## config.mk

```make
export PLATFORM = ihp-sg13g2
export DESIGN_NAME = fetch_prefetch_buffer
export DESIGN_NICKNAME = d
export VERILOG_FILES = /design/src/rtl/fetch_prefetch_buffer.sv
export SDC_FILE = /design/constraint.sdc
export NUM_CORES = 1
export LEC_CHECK = 0
export BUFFER_PORTS_ARGS = -buffer_cell sg13g2_buf_1
export CORE_MARGIN = 25
export CORE_UTILIZATION = 45
export DETAILED_ROUTE_END_ITERATION = 16
export MAX_ROUTING_LAYER = Metal4
export PLACE_DENSITY = 0.64
export SLEW_MARGIN = 20
export SYNTH_ARGS = -nofsm -noshare
export SYNTH_HDL_FRONTEND = slang
export SYNTH_SLANG_ARGS = --single-unit
```

## constraint.sdc

```tcl
create_clock -name clk -period 1.7 [get_ports clk]
set_input_delay 0.085 -clock clk [delete_from_list [all_inputs] [get_ports clk]]
set_output_delay 0.085 -clock clk [all_outputs]
set_load 0.02 [all_outputs]
```

## src/rtl/fetch_prefetch_buffer.sv

```systemverilog
// -----------------------------------------------------------------------------
// fetch_prefetch_buffer
//
// Instruction prefetch buffer sitting between the instruction memory port and
// the decode stage. It issues sequential fetch requests ahead of decode, keeps
// up to DEPTH returned instructions together with their PCs, and presents the
// oldest one through a valid/ready handshake. A redirect (flush_i) empties the
// buffer, restarts fetching at flush_pc_i and silently drops the responses of
// requests that were already in flight.
//
// Optional feature macro: PREFETCH_MISALIGN_CHECK_EN
//   defined   : a redirect to a non word-aligned target still flushes, but sets
//               misaligned_o and blocks further requests until an aligned
//               redirect or reset.
//   undefined : flush_pc_i[1:0] is ignored (treated as 2'b00), misaligned_o = 0.
//
// Parameters
//   XLEN             address / PC width
//   DEPTH            instruction slots (power of two, >= 2)
//   MAX_OUTSTANDING  max issued-but-unanswered requests (1..DEPTH)
//   RESET_PC         first fetch address after reset
//
// Ports
//   clk            clock, all state updates on the rising edge
//   reset          asynchronous active-low reset
//   run            fetch enable; 0 stops new requests, responses still accepted
//   flush_i        redirect strobe
//   flush_pc_i     redirect target, sampled while flush_i = 1
//   fetch_en_o     request valid
//   fetch_addr_o   request address
//   fetch_gnt_i    request accepted this cycle
//   fetch_valid_i  response valid (responses return in request order)
//   fetch_data_i   response instruction word
//   instr_valid_o  head entry valid
//   instr_o        head instruction
//   pc_o           PC of the head instruction
//   instr_ready_i  decode accepts the head entry
//   count_o        number of entries held
//   misaligned_o   misaligned redirect flag
// -----------------------------------------------------------------------------
module fetch_prefetch_buffer #(
  parameter int unsigned     XLEN            = 32,
  parameter int unsigned     DEPTH           = 4,
  parameter int unsigned     MAX_OUTSTANDING = 2,
  parameter logic [XLEN-1:0] RESET_PC        = '0
) (
  input  logic                       clk,
  input  logic                       reset,
  input  logic                       run,
  input  logic                       flush_i,
  input  logic [XLEN-1:0]            flush_pc_i,
  output logic                       fetch_en_o,
  output logic [XLEN-1:0]            fetch_addr_o,
  input  logic                       fetch_gnt_i,
  input  logic                       fetch_valid_i,
  input  logic [31:0]                fetch_data_i,
  output logic                       instr_valid_o,
  output logic [31:0]                instr_o,
  output logic [XLEN-1:0]            pc_o,
  input  logic                       instr_ready_i,
  output logic [$clog2(DEPTH+1)-1:0] count_o,
  output logic                       misaligned_o
);

  localparam int unsigned CW = $clog2(DEPTH + 1);  // counters: 0..DEPTH
  localparam int unsigned PW = $clog2(DEPTH);      // FIFO pointers

  localparam logic [CW:0]     DEPTH_W    = (CW + 1)'(DEPTH);
  localparam logic [CW-1:0]   MAX_OUT_W  = CW'(MAX_OUTSTANDING);
  localparam logic [XLEN-1:0] INSTR_STEP = XLEN'(4);

  // ---------------------------------------------------------------------------
  // State
  // ---------------------------------------------------------------------------
  logic [31:0]     r_instr_mem [DEPTH];
  logic [XLEN-1:0] r_pc_mem    [DEPTH];
  logic [PW-1:0]   r_rd_ptr;
  logic [PW-1:0]   r_wr_ptr;
  logic [CW-1:0]   r_count;
  logic [XLEN-1:0] r_next_pc;      // address of the next request to issue
  logic [XLEN-1:0] r_resp_pc;      // PC belonging to the next kept response
  logic [CW-1:0]   r_outstanding;  // granted requests not yet answered
  logic [CW-1:0]   r_discard;      // in-flight responses to drop after a flush
  logic            r_misaligned;
  logic            r_started;      // holds requests off until the first edge out of reset

  // ---------------------------------------------------------------------------
  // Next-state signals
  // ---------------------------------------------------------------------------
  logic [PW-1:0]   w_rd_ptr_nxt;
  logic [PW-1:0]   w_wr_ptr_nxt;
  logic [CW-1:0]   w_count_nxt;
  logic [XLEN-1:0] w_next_pc_nxt;
  logic [XLEN-1:0] w_resp_pc_nxt;
  logic [CW-1:0]   w_outstanding_nxt;
  logic [CW-1:0]   w_discard_nxt;
  logic            w_misaligned_nxt;

  // ---------------------------------------------------------------------------
  // Per-cycle events
  // ---------------------------------------------------------------------------
  logic            w_room;
  logic            w_fetch_en;
  logic            w_grant;
  logic            w_resp;
  logic            w_keep;
  logic            w_pop;
  logic            w_head_valid;
  logic [XLEN-1:0] w_flush_pc;
  logic            w_flush_mis;

`ifdef PREFETCH_MISALIGN_CHECK_EN
  assign w_flush_pc  = flush_pc_i;
  assign w_flush_mis = |flush_pc_i[1:0];
`else
  assign w_flush_pc  = flush_pc_i & ~XLEN'(3);
  assign w_flush_mis = 1'b0;
`endif

  // Space is reserved at request time: every in-flight request (kept or to be
  // discarded) owns a slot, so a returning response can never overflow.
  assign w_room       = ({1'b0, r_count} + {1'b0, r_outstanding}) < DEPTH_W;
  assign w_fetch_en   = r_started & run & ~flush_i & ~r_misaligned & w_room &
                        (r_outstanding < MAX_OUT_W);
  assign w_grant      = w_fetch_en & fetch_gnt_i;
  // A response with nothing outstanding is a protocol error; ignoring it keeps
  // the counters from wrapping.
  assign w_resp       = fetch_valid_i & (r_outstanding != '0);
  // A response landing in the flush cycle belongs to the old stream.
  assign w_keep       = w_resp & (r_discard == '0) & ~flush_i;
  assign w_head_valid = (r_count != '0);
  // Flush wins over a same-cycle pop.
  assign w_pop        = w_head_valid & instr_ready_i & ~flush_i;

  // ---------------------------------------------------------------------------
  // Next-state logic
  // ---------------------------------------------------------------------------
  always_comb begin
    // NOTE: every signal gets a default before any branch so no path can leave
    // it unassigned, which would otherwise infer a latch.
    w_rd_ptr_nxt      = r_rd_ptr;
    w_wr_ptr_nxt      = r_wr_ptr;
    w_count_nxt       = r_count;
    w_next_pc_nxt     = r_next_pc;
    w_resp_pc_nxt     = r_resp_pc;
    w_outstanding_nxt = r_outstanding + CW'(w_grant) - CW'(w_resp);
    w_discard_nxt     = r_discard;
    w_misaligned_nxt  = r_misaligned;

    if (w_grant) begin
      w_next_pc_nxt = r_next_pc + INSTR_STEP;
    end

    if (w_resp && (r_discard != '0)) begin
      w_discard_nxt = r_discard - CW'(1);
    end

    if (w_keep) begin
      w_wr_ptr_nxt  = r_wr_ptr + PW'(1);
      w_resp_pc_nxt = r_resp_pc + INSTR_STEP;
    end

    if (w_pop) begin
      w_rd_ptr_nxt = r_rd_ptr + PW'(1);
    end

    w_count_nxt = r_count + CW'(w_keep) - CW'(w_pop);

    if (flush_i) begin
      // Everything still in flight after this cycle's accounting is stale.
      w_rd_ptr_nxt     = '0;
      w_wr_ptr_nxt     = '0;
      w_count_nxt      = '0;
      w_next_pc_nxt    = w_flush_pc;
      w_resp_pc_nxt    = w_flush_pc;
      w_discard_nxt    = w_outstanding_nxt;
      w_misaligned_nxt = w_flush_mis;
    end
  end

  // ---------------------------------------------------------------------------
  // State register
  // ---------------------------------------------------------------------------
  always_ff @(posedge clk or negedge reset) begin
    if (!reset) begin
      r_rd_ptr      <= '0;
      r_wr_ptr      <= '0;
      r_count       <= '0;
      r_next_pc     <= RESET_PC;
      r_resp_pc     <= RESET_PC;
      r_outstanding <= '0;
      r_discard     <= '0;
      r_misaligned  <= 1'b0;
      r_started     <= 1'b0;
    end else begin
      // NOTE: sequential state uses non-blocking assignments so every register
      // samples the pre-edge values regardless of statement order.
      r_rd_ptr      <= w_rd_ptr_nxt;
      r_wr_ptr      <= w_wr_ptr_nxt;
      r_count       <= w_count_nxt;
      r_next_pc     <= w_next_pc_nxt;
      r_resp_pc     <= w_resp_pc_nxt;
      r_outstanding <= w_outstanding_nxt;
      r_discard     <= w_discard_nxt;
      r_misaligned  <= w_misaligned_nxt;
      r_started     <= 1'b1;
    end
  end

  // ---------------------------------------------------------------------------
  // Instruction storage
  // ---------------------------------------------------------------------------
  // NOTE: the slot array has no reset; a slot is only read after it has been
  // written, and the outputs are gated by the (reset) occupancy count.
  always_ff @(posedge clk) begin
    if (w_keep) begin
      r_instr_mem[r_wr_ptr] <= fetch_data_i;
      r_pc_mem[r_wr_ptr]    <= r_resp_pc;
    end
  end

  // ---------------------------------------------------------------------------
  // Outputs
  // ---------------------------------------------------------------------------
  assign fetch_en_o    = w_fetch_en;
  assign fetch_addr_o  = r_next_pc;
  assign instr_valid_o = w_head_valid;
  assign instr_o       = w_head_valid ? r_instr_mem[r_rd_ptr] : 32'h0;
  assign pc_o          = w_head_valid ? r_pc_mem[r_rd_ptr] : '0;
  assign count_o       = r_count;
  assign misaligned_o  = r_misaligned;

endmodule

```

==> results of run 1 <==
==> worst max-delay path by stage <==
| stage | startpoint | end | slack (ps) | cells after the start |
|---|---|---|---|---|
| 2_1_floorplan | r_resp_pc[6] | r_resp_pc[13] | 430 | 9 |
| 3_3_place_gp | flush_i | fetch_addr_o[31] | 120 | 9 |
| 4_1_cts | r_rd_ptr[0] | pc_o[24] | 0.9 | 5 |
| 3_5_place_dp | flush_i | fetch_addr_o[31] | 120 | 9 |
| 5_1_grt | r_discard[1] | r_instr_mem[1][28] | 10 | 7 |
| 6_report | r_discard[1] | r_instr_mem[1][28] | 140 | 7 |
==> cells in the final DEF (no fill, tap or decap), types with 9 or more instances in the layout <==
master / count
nor2_1: 22
mux2_1: 271
dfrbpq_1: 321
nor4_1: 9
or4_1: 11
buf_2: 27
inv_1: 15
nand2_1: 39
xnor2_1: 31
mux4_1: 62
tiehi: 249
dlygate4sd3_1: 59
a21oi_1: 15
nand4_1: 42
and2_1: 83
o21ai_1: 36
buf_1: 283
nand3_1: 44
nor2b_1: 14
buf_8: 13
buf_16: 49
==> registers in the layout, summed over array words and instances (netlist names), 2 cells and up <==
register	count
r_resp_pc	30
r_pc_mem	120
r_discard	3
fetch_addr_o	30
r_rd_ptr	2
r_instr_mem	128
r_wr_ptr	2
count_o	3
r_outstanding	3
==> metrics by stage <==
| stage | util | hold WS [ps] | total power [mW] |
|---|---|---|---|
| 2_1_floorplan | - | 182.0 | 13.72 |
| 3_3_place_gp | 0.5009 | 273.8 | 14.22 |
| 3_5_place_dp | 0.5009 | 284.4 | 14.27 |
| 4_1_cts | 0.5546 | 1.052 | 21.20 |
| 5_1_grt | 0.5552 | 3.083 | 21.75 |
| 6_report | 0.5552 | 25.27 | 21.12 |
==> repair_timing <==
| action | in CTS | in global routing |
|---|---|---|
| setup endpoints to repair | 0 | 40 |
| hold buffers | 58 | 1 |
| gates resized for setup | 0 | 3 |
| hold endpoints to repair | 169 | 1 |
| setup buffers | 0 | 1 |
==> metal layers <==
layer / vias up / track usage
Metal5: - / -
Metal4: 0 / 0.00004587
Metal3: 94 / 0.1305
Metal2: 4691 / 0.1765
Metal1: 5506 / -
==> logic make-up after synthesis <==
group / synth area share
AO/OA/AOI/OAI: 0.01996
XOR/XNOR: 0.01965
buffers and inverters: 0.05720
flip-flops: 0.5477
multiplexers: 0.2527
other: 0.0005039
AND/OR/NAND/NOR: 0.1023
==> power by group through the flow <==
stage          sequential [mW]  clock, mW  combinational [mW]
2_1_floorplan             12.1          0                1.62
3_3_place_gp              12.2          0                2.00
3_5_place_dp              12.2          0                2.02
4_1_cts                   12.2       6.91                2.12
5_1_grt                   12.3       7.20                2.30
6_report                  12.2       6.85                2.11
==> critical path, cell delays in order, from the launching register on <==
cell      delay (ps)
dfrbpq_1         200
nor2_1           160
nand3_1          210
nor2_1           130
nand3b_1         180
buf_4            150
buf_1            220
mux2_1           190
==> cell type report <==
cell class,instances,share of cell area
multi-input combinational,738,0.3251
clock buffer,58,0.06963
sequential,322,0.4511
tie,254,0.05271
inverter,16,0.002542
timing repair buffer,380,0.09889
==> flow_summary_export.csv, run 1 <==
group,metric,value,unit
synth,ys_warn_count,1,
placed_design,post_dp_cell_area,31550,um2
cts,clk_pin_slew,30,ps
setup_path,path_max_fanout,8,
die,die_w,303,um
power,p_switching,3.514,mW
setup_path,start_kind,"flop",
synth,synth_area_per_cell,23.86,um2
min_path,holdPathStages,3,
placed_design,dpl.cell_count,1650,
die,die_y,303,um
die,start_util,0.4573,
placed_design,port_buffers,165,
cts,cts.sinks,322,
timing,tns,0,ps
global_route,grt.overflow.total,0,
setup_path,required,1890,ps
synth,ys_seq_area_frac,0.5477,
routing,ant_nets,0,
routing,drt-total-wl,53840,um
routing,metal2_length,27970,um
routing,dr.first_iter.drc_count,394,
timing,rsz0062_at_grt,"false",
routing,drc,0,
finish,multi_input_area,11370,um2
routing,top_layer_used,"Metal4",
timing,hold_viol,0,
cts,cts-root-buf,"buf_8",
synth,synth_top_area_frac,0.5477,
global_route,grt_pass1_vias,11428,
timing,period_share,0.9170,
finish,syn_to_final_growth,21.41,%
synth,yosys-top-cells-area,"dfrbpq_1 55%, mux2_1 17%, mux4_1 8.2%",
placed_design,dpl.hpwl,41520,um
die,nWellTaps,0,
global_route,grt_max_degree,9,
synth,syn_inst,1207,
min_path,hp-start,"flush_pc_i[23]",
power,p_per_area,603.8,nW/um2
finish,seq_area,15780,um2
timing,period_minus_slack,1559,ps
die,io_pins,173,
min_path,hold_path.class,"input port to flop",
synth,netlist_area,28800,um2
timing,timing.fmax,0.6415,GHz
setup_path,r2r_slack,140,ps
timing,clock_skew,8.459,ps
timing,drv_fanout,0,
global_route,antenna_found_initial,0,
setup_path,reg2reg_from,"r_discard[1]",
setup_path,reg2reg_to,"r_instr_mem[1][28]",
routing,num_vias,10291,
timing,tightest_slew,346.4,ps
synth,ys_seq_elements,322,
synth,synth_commonest_cells,"322 x dfrbpq_1, 271 x mux2_1, 83 x and2_1",
finish,fin_cells,1768,
finish,drive_gt1_frac,0.05826,
cts,cts_tree,"done",
power,p_clk_frac,0.325,
setup_path,end_kind,"flop",
cts,clock_latency,320,ps
finish,fin_area,34970,um2
timing,slew_violations,0,
setup_path,r2r_cells,7,
timing,setup_slack,141.1,ps
power,comb_power_share,0.100,
cts,ctsHtreeMaxLevel,3,
synth,ys_types,37,
outcome,status,"finished clean",
die,dieArea,91810,um2
setup_path,crit_arrival,1750,ps
timing,final-setup-viol-count,0,
power,swShare,0.1664,
setup_path,crit_type,"flop to flop",
routing,drt_pass1_iterations,4,
die,core_area,62990,um2
cts,cts.path.max_buffers,3,
global_route,grt_use_total,0.1046,
routing,wl_per_cell,30.45,um
run,maxCapViolCount,0,
placed_design,place_congestion,0.6521,
cts,cts_buffers,50,
finish,n_fill_cell,3201,
power,sequentialPowerShare,0.576,
routing,wl_metal3,25510,um
die,rows,66,
finish,final_nets,1833,
placed_design,pre_cts_slack,122.8,ps
synth,synth_ff_type,"dfrbpq_1",
synth,yosysMostFrequentCell,"dfrbpq_1",
power,internal_power,17.60,mW
power,ir_worst_vdd,0.007489,V
routing,routed_via_density,5.821,
synth,synth_top_area_cell,"dfrbpq_1",
finish,diodes,0,
global_route,grt_pass1_wl,82570,um
timing,slew_headroom,0.8619,
min_path,min_to,"r_resp_pc[23]",
power,power.leakage,1995,nW
routing,metal4_length,361,um
(Power assumes the default switching activity.)
==> run 2, diff against run 1 <==
--- a/config.mk
+++ b/config.mk
@@ -5,12 +5,14 @@
 export SDC_FILE = /design/constraint.sdc
 export NUM_CORES = 1
 export LEC_CHECK = 0
+export ABC_CLOCK_PERIOD_IN_PS = 1700
 export BUFFER_PORTS_ARGS = -buffer_cell sg13g2_buf_1
 export CORE_MARGIN = 25
 export CORE_UTILIZATION = 45
 export DETAILED_ROUTE_END_ITERATION = 16
 export MAX_ROUTING_LAYER = Metal4
 export PLACE_DENSITY = 0.64
+export REMOVE_ABC_BUFFERS = 1
 export SLEW_MARGIN = 20
 export SYNTH_ARGS = -nofsm -noshare
 export SYNTH_HDL_FRONTEND = slang
==> run 2 against run 1 <==
Against the previous run:
- wire length grew 5.6%
- design area shrank 0.13%
- critical path type unchanged
- setup slack got worse by 1.3 ps
- sequential power about the same
- via count grew 0.92%
- utilization decreased by 0.072 points
- global-route usage rose by 0.56 points
- non-clock buffer count is 6 lower
- largest cell class unchanged
- sequential share of layout area up 0.059 points
==> flow_summary_export.csv, run 2 (synthesized netlist as in run 1, its figures left out) <==
group,metric,value,unit
finish,largest_register_ffs,128,
setup_path,required,1900,ps
power,p_per_area,604.9,nW/um2
setup_path,end_kind,"flop",
finish,layout_common_cells,"321 x dfrbpq_1, 276 x buf_1, 271 x mux2_1, 249 x tiehi, 83 x and2_1",
die,dieArea,91810,um2
placed_design,place_congestion,0.6542,
setup_path,reg2reg_from,"r_outstanding[0]",
cts,cts.path.max_buffers,3,
timing,clock_skew,6.880,ps
cts,cts-root-buf,"buf_8",
timing,tns,0,ps
timing,timing.fmax,0.6409,GHz
finish,largest-register,"r_instr_mem",
setup_path,timing.critical_path.from,"r_outstanding[0]",
routing,routed_via_density,5.894,
routing,wl_per_cell,32.28,um
die,die_y,303,um
routing,drc,0,
setup_path,path_max_fanout,7,
power,ir_worst_vdd,0.004830,V
finish,drive_gt1_frac,0.06186,
cts,ctsHtreeMaxLevel,3,
timing,setup_slack,139.8,ps
timing,final-setup-viol-count,0,
cts,cts.sinks,322,
cts,postCtsSetupBuffers,0,
global_route,grt_use_total,0.1101,
global_route,grt.overflow.total,0,
finish,reg.largest.list,"r_instr_mem (128), r_pc_mem (120)",
timing,tightest_slew,363.0,ps
setup_path,crit_type,"flop to flop",
die,start_util,0.4573,
timing,period_minus_slack,1560,ps
cts,cts_buffers,50,
run,maxCapViolCount,0,
timing,slew_headroom,0.8552,
outcome,status,"finished clean",
finish,postLayoutCoreUtil,0.5545,
cts,clock_latency,320,ps
timing,slew_violations,0,
placed_design,pre_cts_slack,154.0,ps
routing,dr.first_iter.drc_count,459,
min_path,hold_path.class,"input port to flop",
min_path,hp-start,"flush_pc_i[21]",
global_route,grt_pass1_wl,86490,um
die,core_area,62990,um2
routing,ant_nets,0,
timing,drv_fanout,0,
placed_design,dpl.hpwl,43910,um
finish,syn_to_final_growth,21.25,%
routing,num_vias,10386,
timing,hold_viol,0,
setup_path,crit_arrival,1760,ps
finish,fin_cells,1762,
timing,rsz0062_at_grt,"false",
finish,final_nets,1827,
finish,final_common_cell,"dfrbpq_1",
die,die_w,303,um
cts,cts_tree,"done",
timing,hold_ws,25.61,ps
die,io_pins,173,
die,nWellTaps,0,
placed_design,port_buffers,165,
routing,drt-total-wl,56870,um
routing,drt_pass1_iterations,4,
cts,clk_pin_slew,30,ps
placed_design,dpl.cell_count,1650,
die,rows,66,
power,power.leakage,2000,nW
finish,diodes,0,
setup_path,start_kind,"flop",
global_route,grt_max_degree,9,
timing,period_share,0.9178,
finish,n_fill_cell,3216,
global_route,grt_pass1_vias,11522,
global_route,antenna_found_initial,0,
## run 2: changes by cell type in the layout (fill, tap and decap cells not counted)
cell and delta:
buf_1 -7, buf_8 +3, dlygate4sd3_1 -5, buf_4 -2
buf_2 +5
## run 2: critical path, stage by stage, from the launching register on
cell	delay (ps)
dfrbpq_1	230
or3_1	170
nand3_1	200
nor4_1	210
buf_2	210
buf_1	220
mux2_1	200
## run 2: area by class of cell
type | instances | area, um2 | share of cell area
flip-flops and latches | 322 | 15780 | 0.4517
inverters | 16 | 88.91 | 0.002546
tie cells | 254 | 1843 | 0.05278
multi-input cells | 738 | 11370 | 0.3255
clock buffers | 58 | 2435 | 0.06972
repair buffers | 374 | 3413 | 0.09772
## run 2: path summary, 6_finish.rpt
| path | endpoint | slack, ps | cells past startpoint |
|---|---|---|---|
| max | r_instr_mem[0][1] | 140 | 6 |
| min | r_resp_pc[21] | 30 | 3 |
| max reg2reg | r_instr_mem[0][1] | 140 | 6 |
| min reg2reg | r_pc_mem[3][20] | 300 | 2 |
| max in group asynchronous | fetch_addr_o[27] | 740 | 4 |
| min in group asynchronous | fetch_addr_o[5] | 380 | 2 |
## run 2: timing repair
item | 4_1_cts | 5_1_grt
resized for setup | 2 | 3
hold endpoints to repair | 159 | 0
hold buffers | 54 | 0
endpoints found under the setup margin | 12 | 38
## run 2: where the power goes
part	internal, mW	switching [mW]
Combinational	1.32	0.797
Clock	4.55	2.28
Sequential	11.7	0.446
## run 2: through the flow
stage	power, mW	area, um2
finish	21.13	34930
detailed placement	14.29	31600
floorplan	13.68	29070
global placement	14.25	31600
CTS	21.22	34920
global route	21.76	34930
## run 2: layer usage
layer | GRT usage | vias up | wire length, um
Metal5 | - | - | 0
Metal4 | 0.0003670 | 0 | 1010
Metal3 | 0.1340 | 145 | 26480
Metal2 | 0.1899 | 4748 | 29380
Metal1 | - | 5493 | -
==> run 3, diff against run 2 <==
==> constraint.sdc (replaced) <==
create_clock -name clk -period 1.7 [get_ports clk]
set_input_delay 0.34 -clock clk [delete_from_list [all_inputs] [get_ports clk]]
set_output_delay 0.34 -clock clk [all_outputs]
set_load 0.02 [all_outputs]
==> run 3 against run 2 <==
Against the previous run:
- non-clock buffer count is 41 lower
- clock skew is 3.8 ps higher
- setup slack worse by 30 ps
- final cell count is 2.3% lower
- design area is 1.6% lower
- clock-buffer cell count stayed put
- first-iteration DRC count is 2.4% higher
- sequential power hardly changed
- wire length is 2.6% lower
- hold slack better by 200 ps
- total power is 0.24% lower
- sequential share of layout area is 0.75 points higher
- critical endpoint is now instr_o[5]
==> flow_summary_export.csv, run 3 (synthesized netlist as in run 1, its figures left out) <==
group,metric,value,unit
setup_path,start_kind,"flop",
setup_path,reg2reg_to,"fetch_addr_o[20]",
global_route,antenna_found_initial,0,
setup_path,crit_type,"flop to primary output",
finish,fin_area,34360,um2
cts,cts_buffers,50,
timing,tightest_slew,356.1,ps
min_path,hp-start,"flush_pc_i[12]",
finish,multi_input_area,11370,um2
timing,slew_violations,0,
cts,cts_tree,"done",
cts,cts.path.max_buffers,3,
cts,hold_buffers,0,
power,total_power,21.08,mW
cts,clk_pin_slew,30,ps
finish,drive_gt1_frac,0.08367,
setup_path,r2r_slack,190,ps
routing,wl_per_cell,32.18,um
run,maxCapViolCount,0,
finish,largest_register_ffs,128,
finish,n_fill_cell,3226,
die,start_util,0.4573,
setup_path,path_max_fanout,8,
routing,wl_metal3,26360,um
finish,layout_common_cells,"318 x dfrbpq_1, 271 x mux2_1, 257 x buf_1, 249 x tiehi, 82 x and2_1",
min_path,holdPathStages,2,
finish,diodes,0,
routing,drt_pass1_iterations,4,
placed_design,dpl.cell_count,1661,
die,die_y,303,um
global_route,grt.overflow.total,0,
timing,slew_headroom,0.8580,
cts,ctsHtreeMaxLevel,3,
setup_path,required,1360,ps
placed_design,post_dp_cell_area,31760,um2
finish,seq_area,15780,um2
routing,ant_nets,0,
finish,postLayoutCoreUtil,0.5456,
die,nWellTaps,0,
timing,timing.fmax,0.6288,GHz
die,dieArea,91810,um2
cts,clock_latency,320,ps
timing,period_share,0.9354,
die,die_w,303,um
finish,syn_to_final_growth,19.31,%
power,power.leakage,2028,nW
die,io_pins,173,
setup_path,reg2reg_from,"fetch_addr_o[2]",
routing,drt-total-wl,55380,um
global_route,grt_max_degree,9,
timing,hold_ws,228.4,ps
die,rows,66,
finish,final_common_cell,"dfrbpq_1",
placed_design,place_congestion,0.6529,
timing,drv_fanout,0,
routing,routed_via_density,5.951,
placed_design,port_buffers,165,
setup_path,timing.critical_path.from,"r_rd_ptr[0]",
timing,rsz0062_at_grt,"false",
routing,metal4_length,1193,um
timing,final-setup-viol-count,0,
global_route,grt_pass1_wl,83840,um
finish,fin_cells,1721,
routing,metal2_length,27830,um
cts,cts.sinks,322,
timing,hold_viol,0,
outcome,status,"finished clean",
die,core_area,62990,um2
finish,final_nets,1786,
routing,dr.first_iter.drc_count,470,
finish,reg.largest.list,"r_instr_mem (128), r_pc_mem (120)",
global_route,grt_pass1_vias,11225,
power,p_per_area,613.3,nW/um2
placed_design,dpl.hpwl,43280,um
setup_path,r2r_cells,6,
power,ir_worst_vdd,0.01126,V
cts,cts-root-buf,"buf_8",
global_route,grt_use_total,0.1075,
min_path,hold_path.class,"input port to flop",
timing,period_minus_slack,1590,ps
setup_path,end_kind,"primary output",
routing,num_vias,10242,
setup_path,crit_arrival,1250,ps
timing,clock_skew,10.64,ps
finish,largest-register,"r_instr_mem",
min_path,min_to,"r_resp_pc[12]",
routing,drc,0,
run 3: cell type report:
| type | instances | share of cell area |
|---|---|---|
| Clock buffer | 58 | 0.07086 |
| Sequential cell | 322 | 0.4592 |
| Tie cell | 254 | 0.05364 |
| Multi-Input combinational cell | 738 | 0.3308 |
| Timing Repair Buffer | 333 | 0.08284 |
| Inverter | 16 | 0.002587 |
run 3: worst max-delay path by stage:
stage,endpoint,slack (ps)
finish,instr_o[5],110
global route,instr_o[4],0.7
CTS,pc_o[27],5
detailed placement,r_instr_mem[1][24],50
global placement,r_pc_mem[3][22],60
floorplan,r_instr_mem[0][0],-3650
run 3: per-layer routing:
layer / vias up / share of wire / track usage
Metal1: 5411 / - / -
Metal2: 4686 / 0.50 / 0.1789
Metal3: 145 / 0.48 / 0.1346
Metal4: 0 / 0.022 / 0.001881
Metal5: - / 0 / -
run 3: worst max-delay path, cell delays in order (launching register included):
cell	delay (ps)
dfrbpq_2	210
buf_8	110
buf_4	150
mux4_1	260
and2_1	80
buf_1	110
run 3: timing repair:
action	4_1_cts	5_1_grt
pin swaps	1	2
setup endpoints to repair	56	48
gates resized for setup	18	23
setup buffers	0	2
run 3: where the power goes:
part           internal, mW  switching, mW
combinational          1.27          0.797
clock                  4.55           2.29
sequential             11.7          0.439
total                  17.6           3.52
run 3: metrics by stage:
stage | setup TNS [ps] | setup WS (ps)
5_1_grt | 0 | 0.6724
4_1_cts | 0 | 4.721
3_5_place_dp | 0 | 45.50
3_3_place_gp | 0 | 64.01
6_report | 0 | 109.8
2_1_floorplan | -649900 | -3647
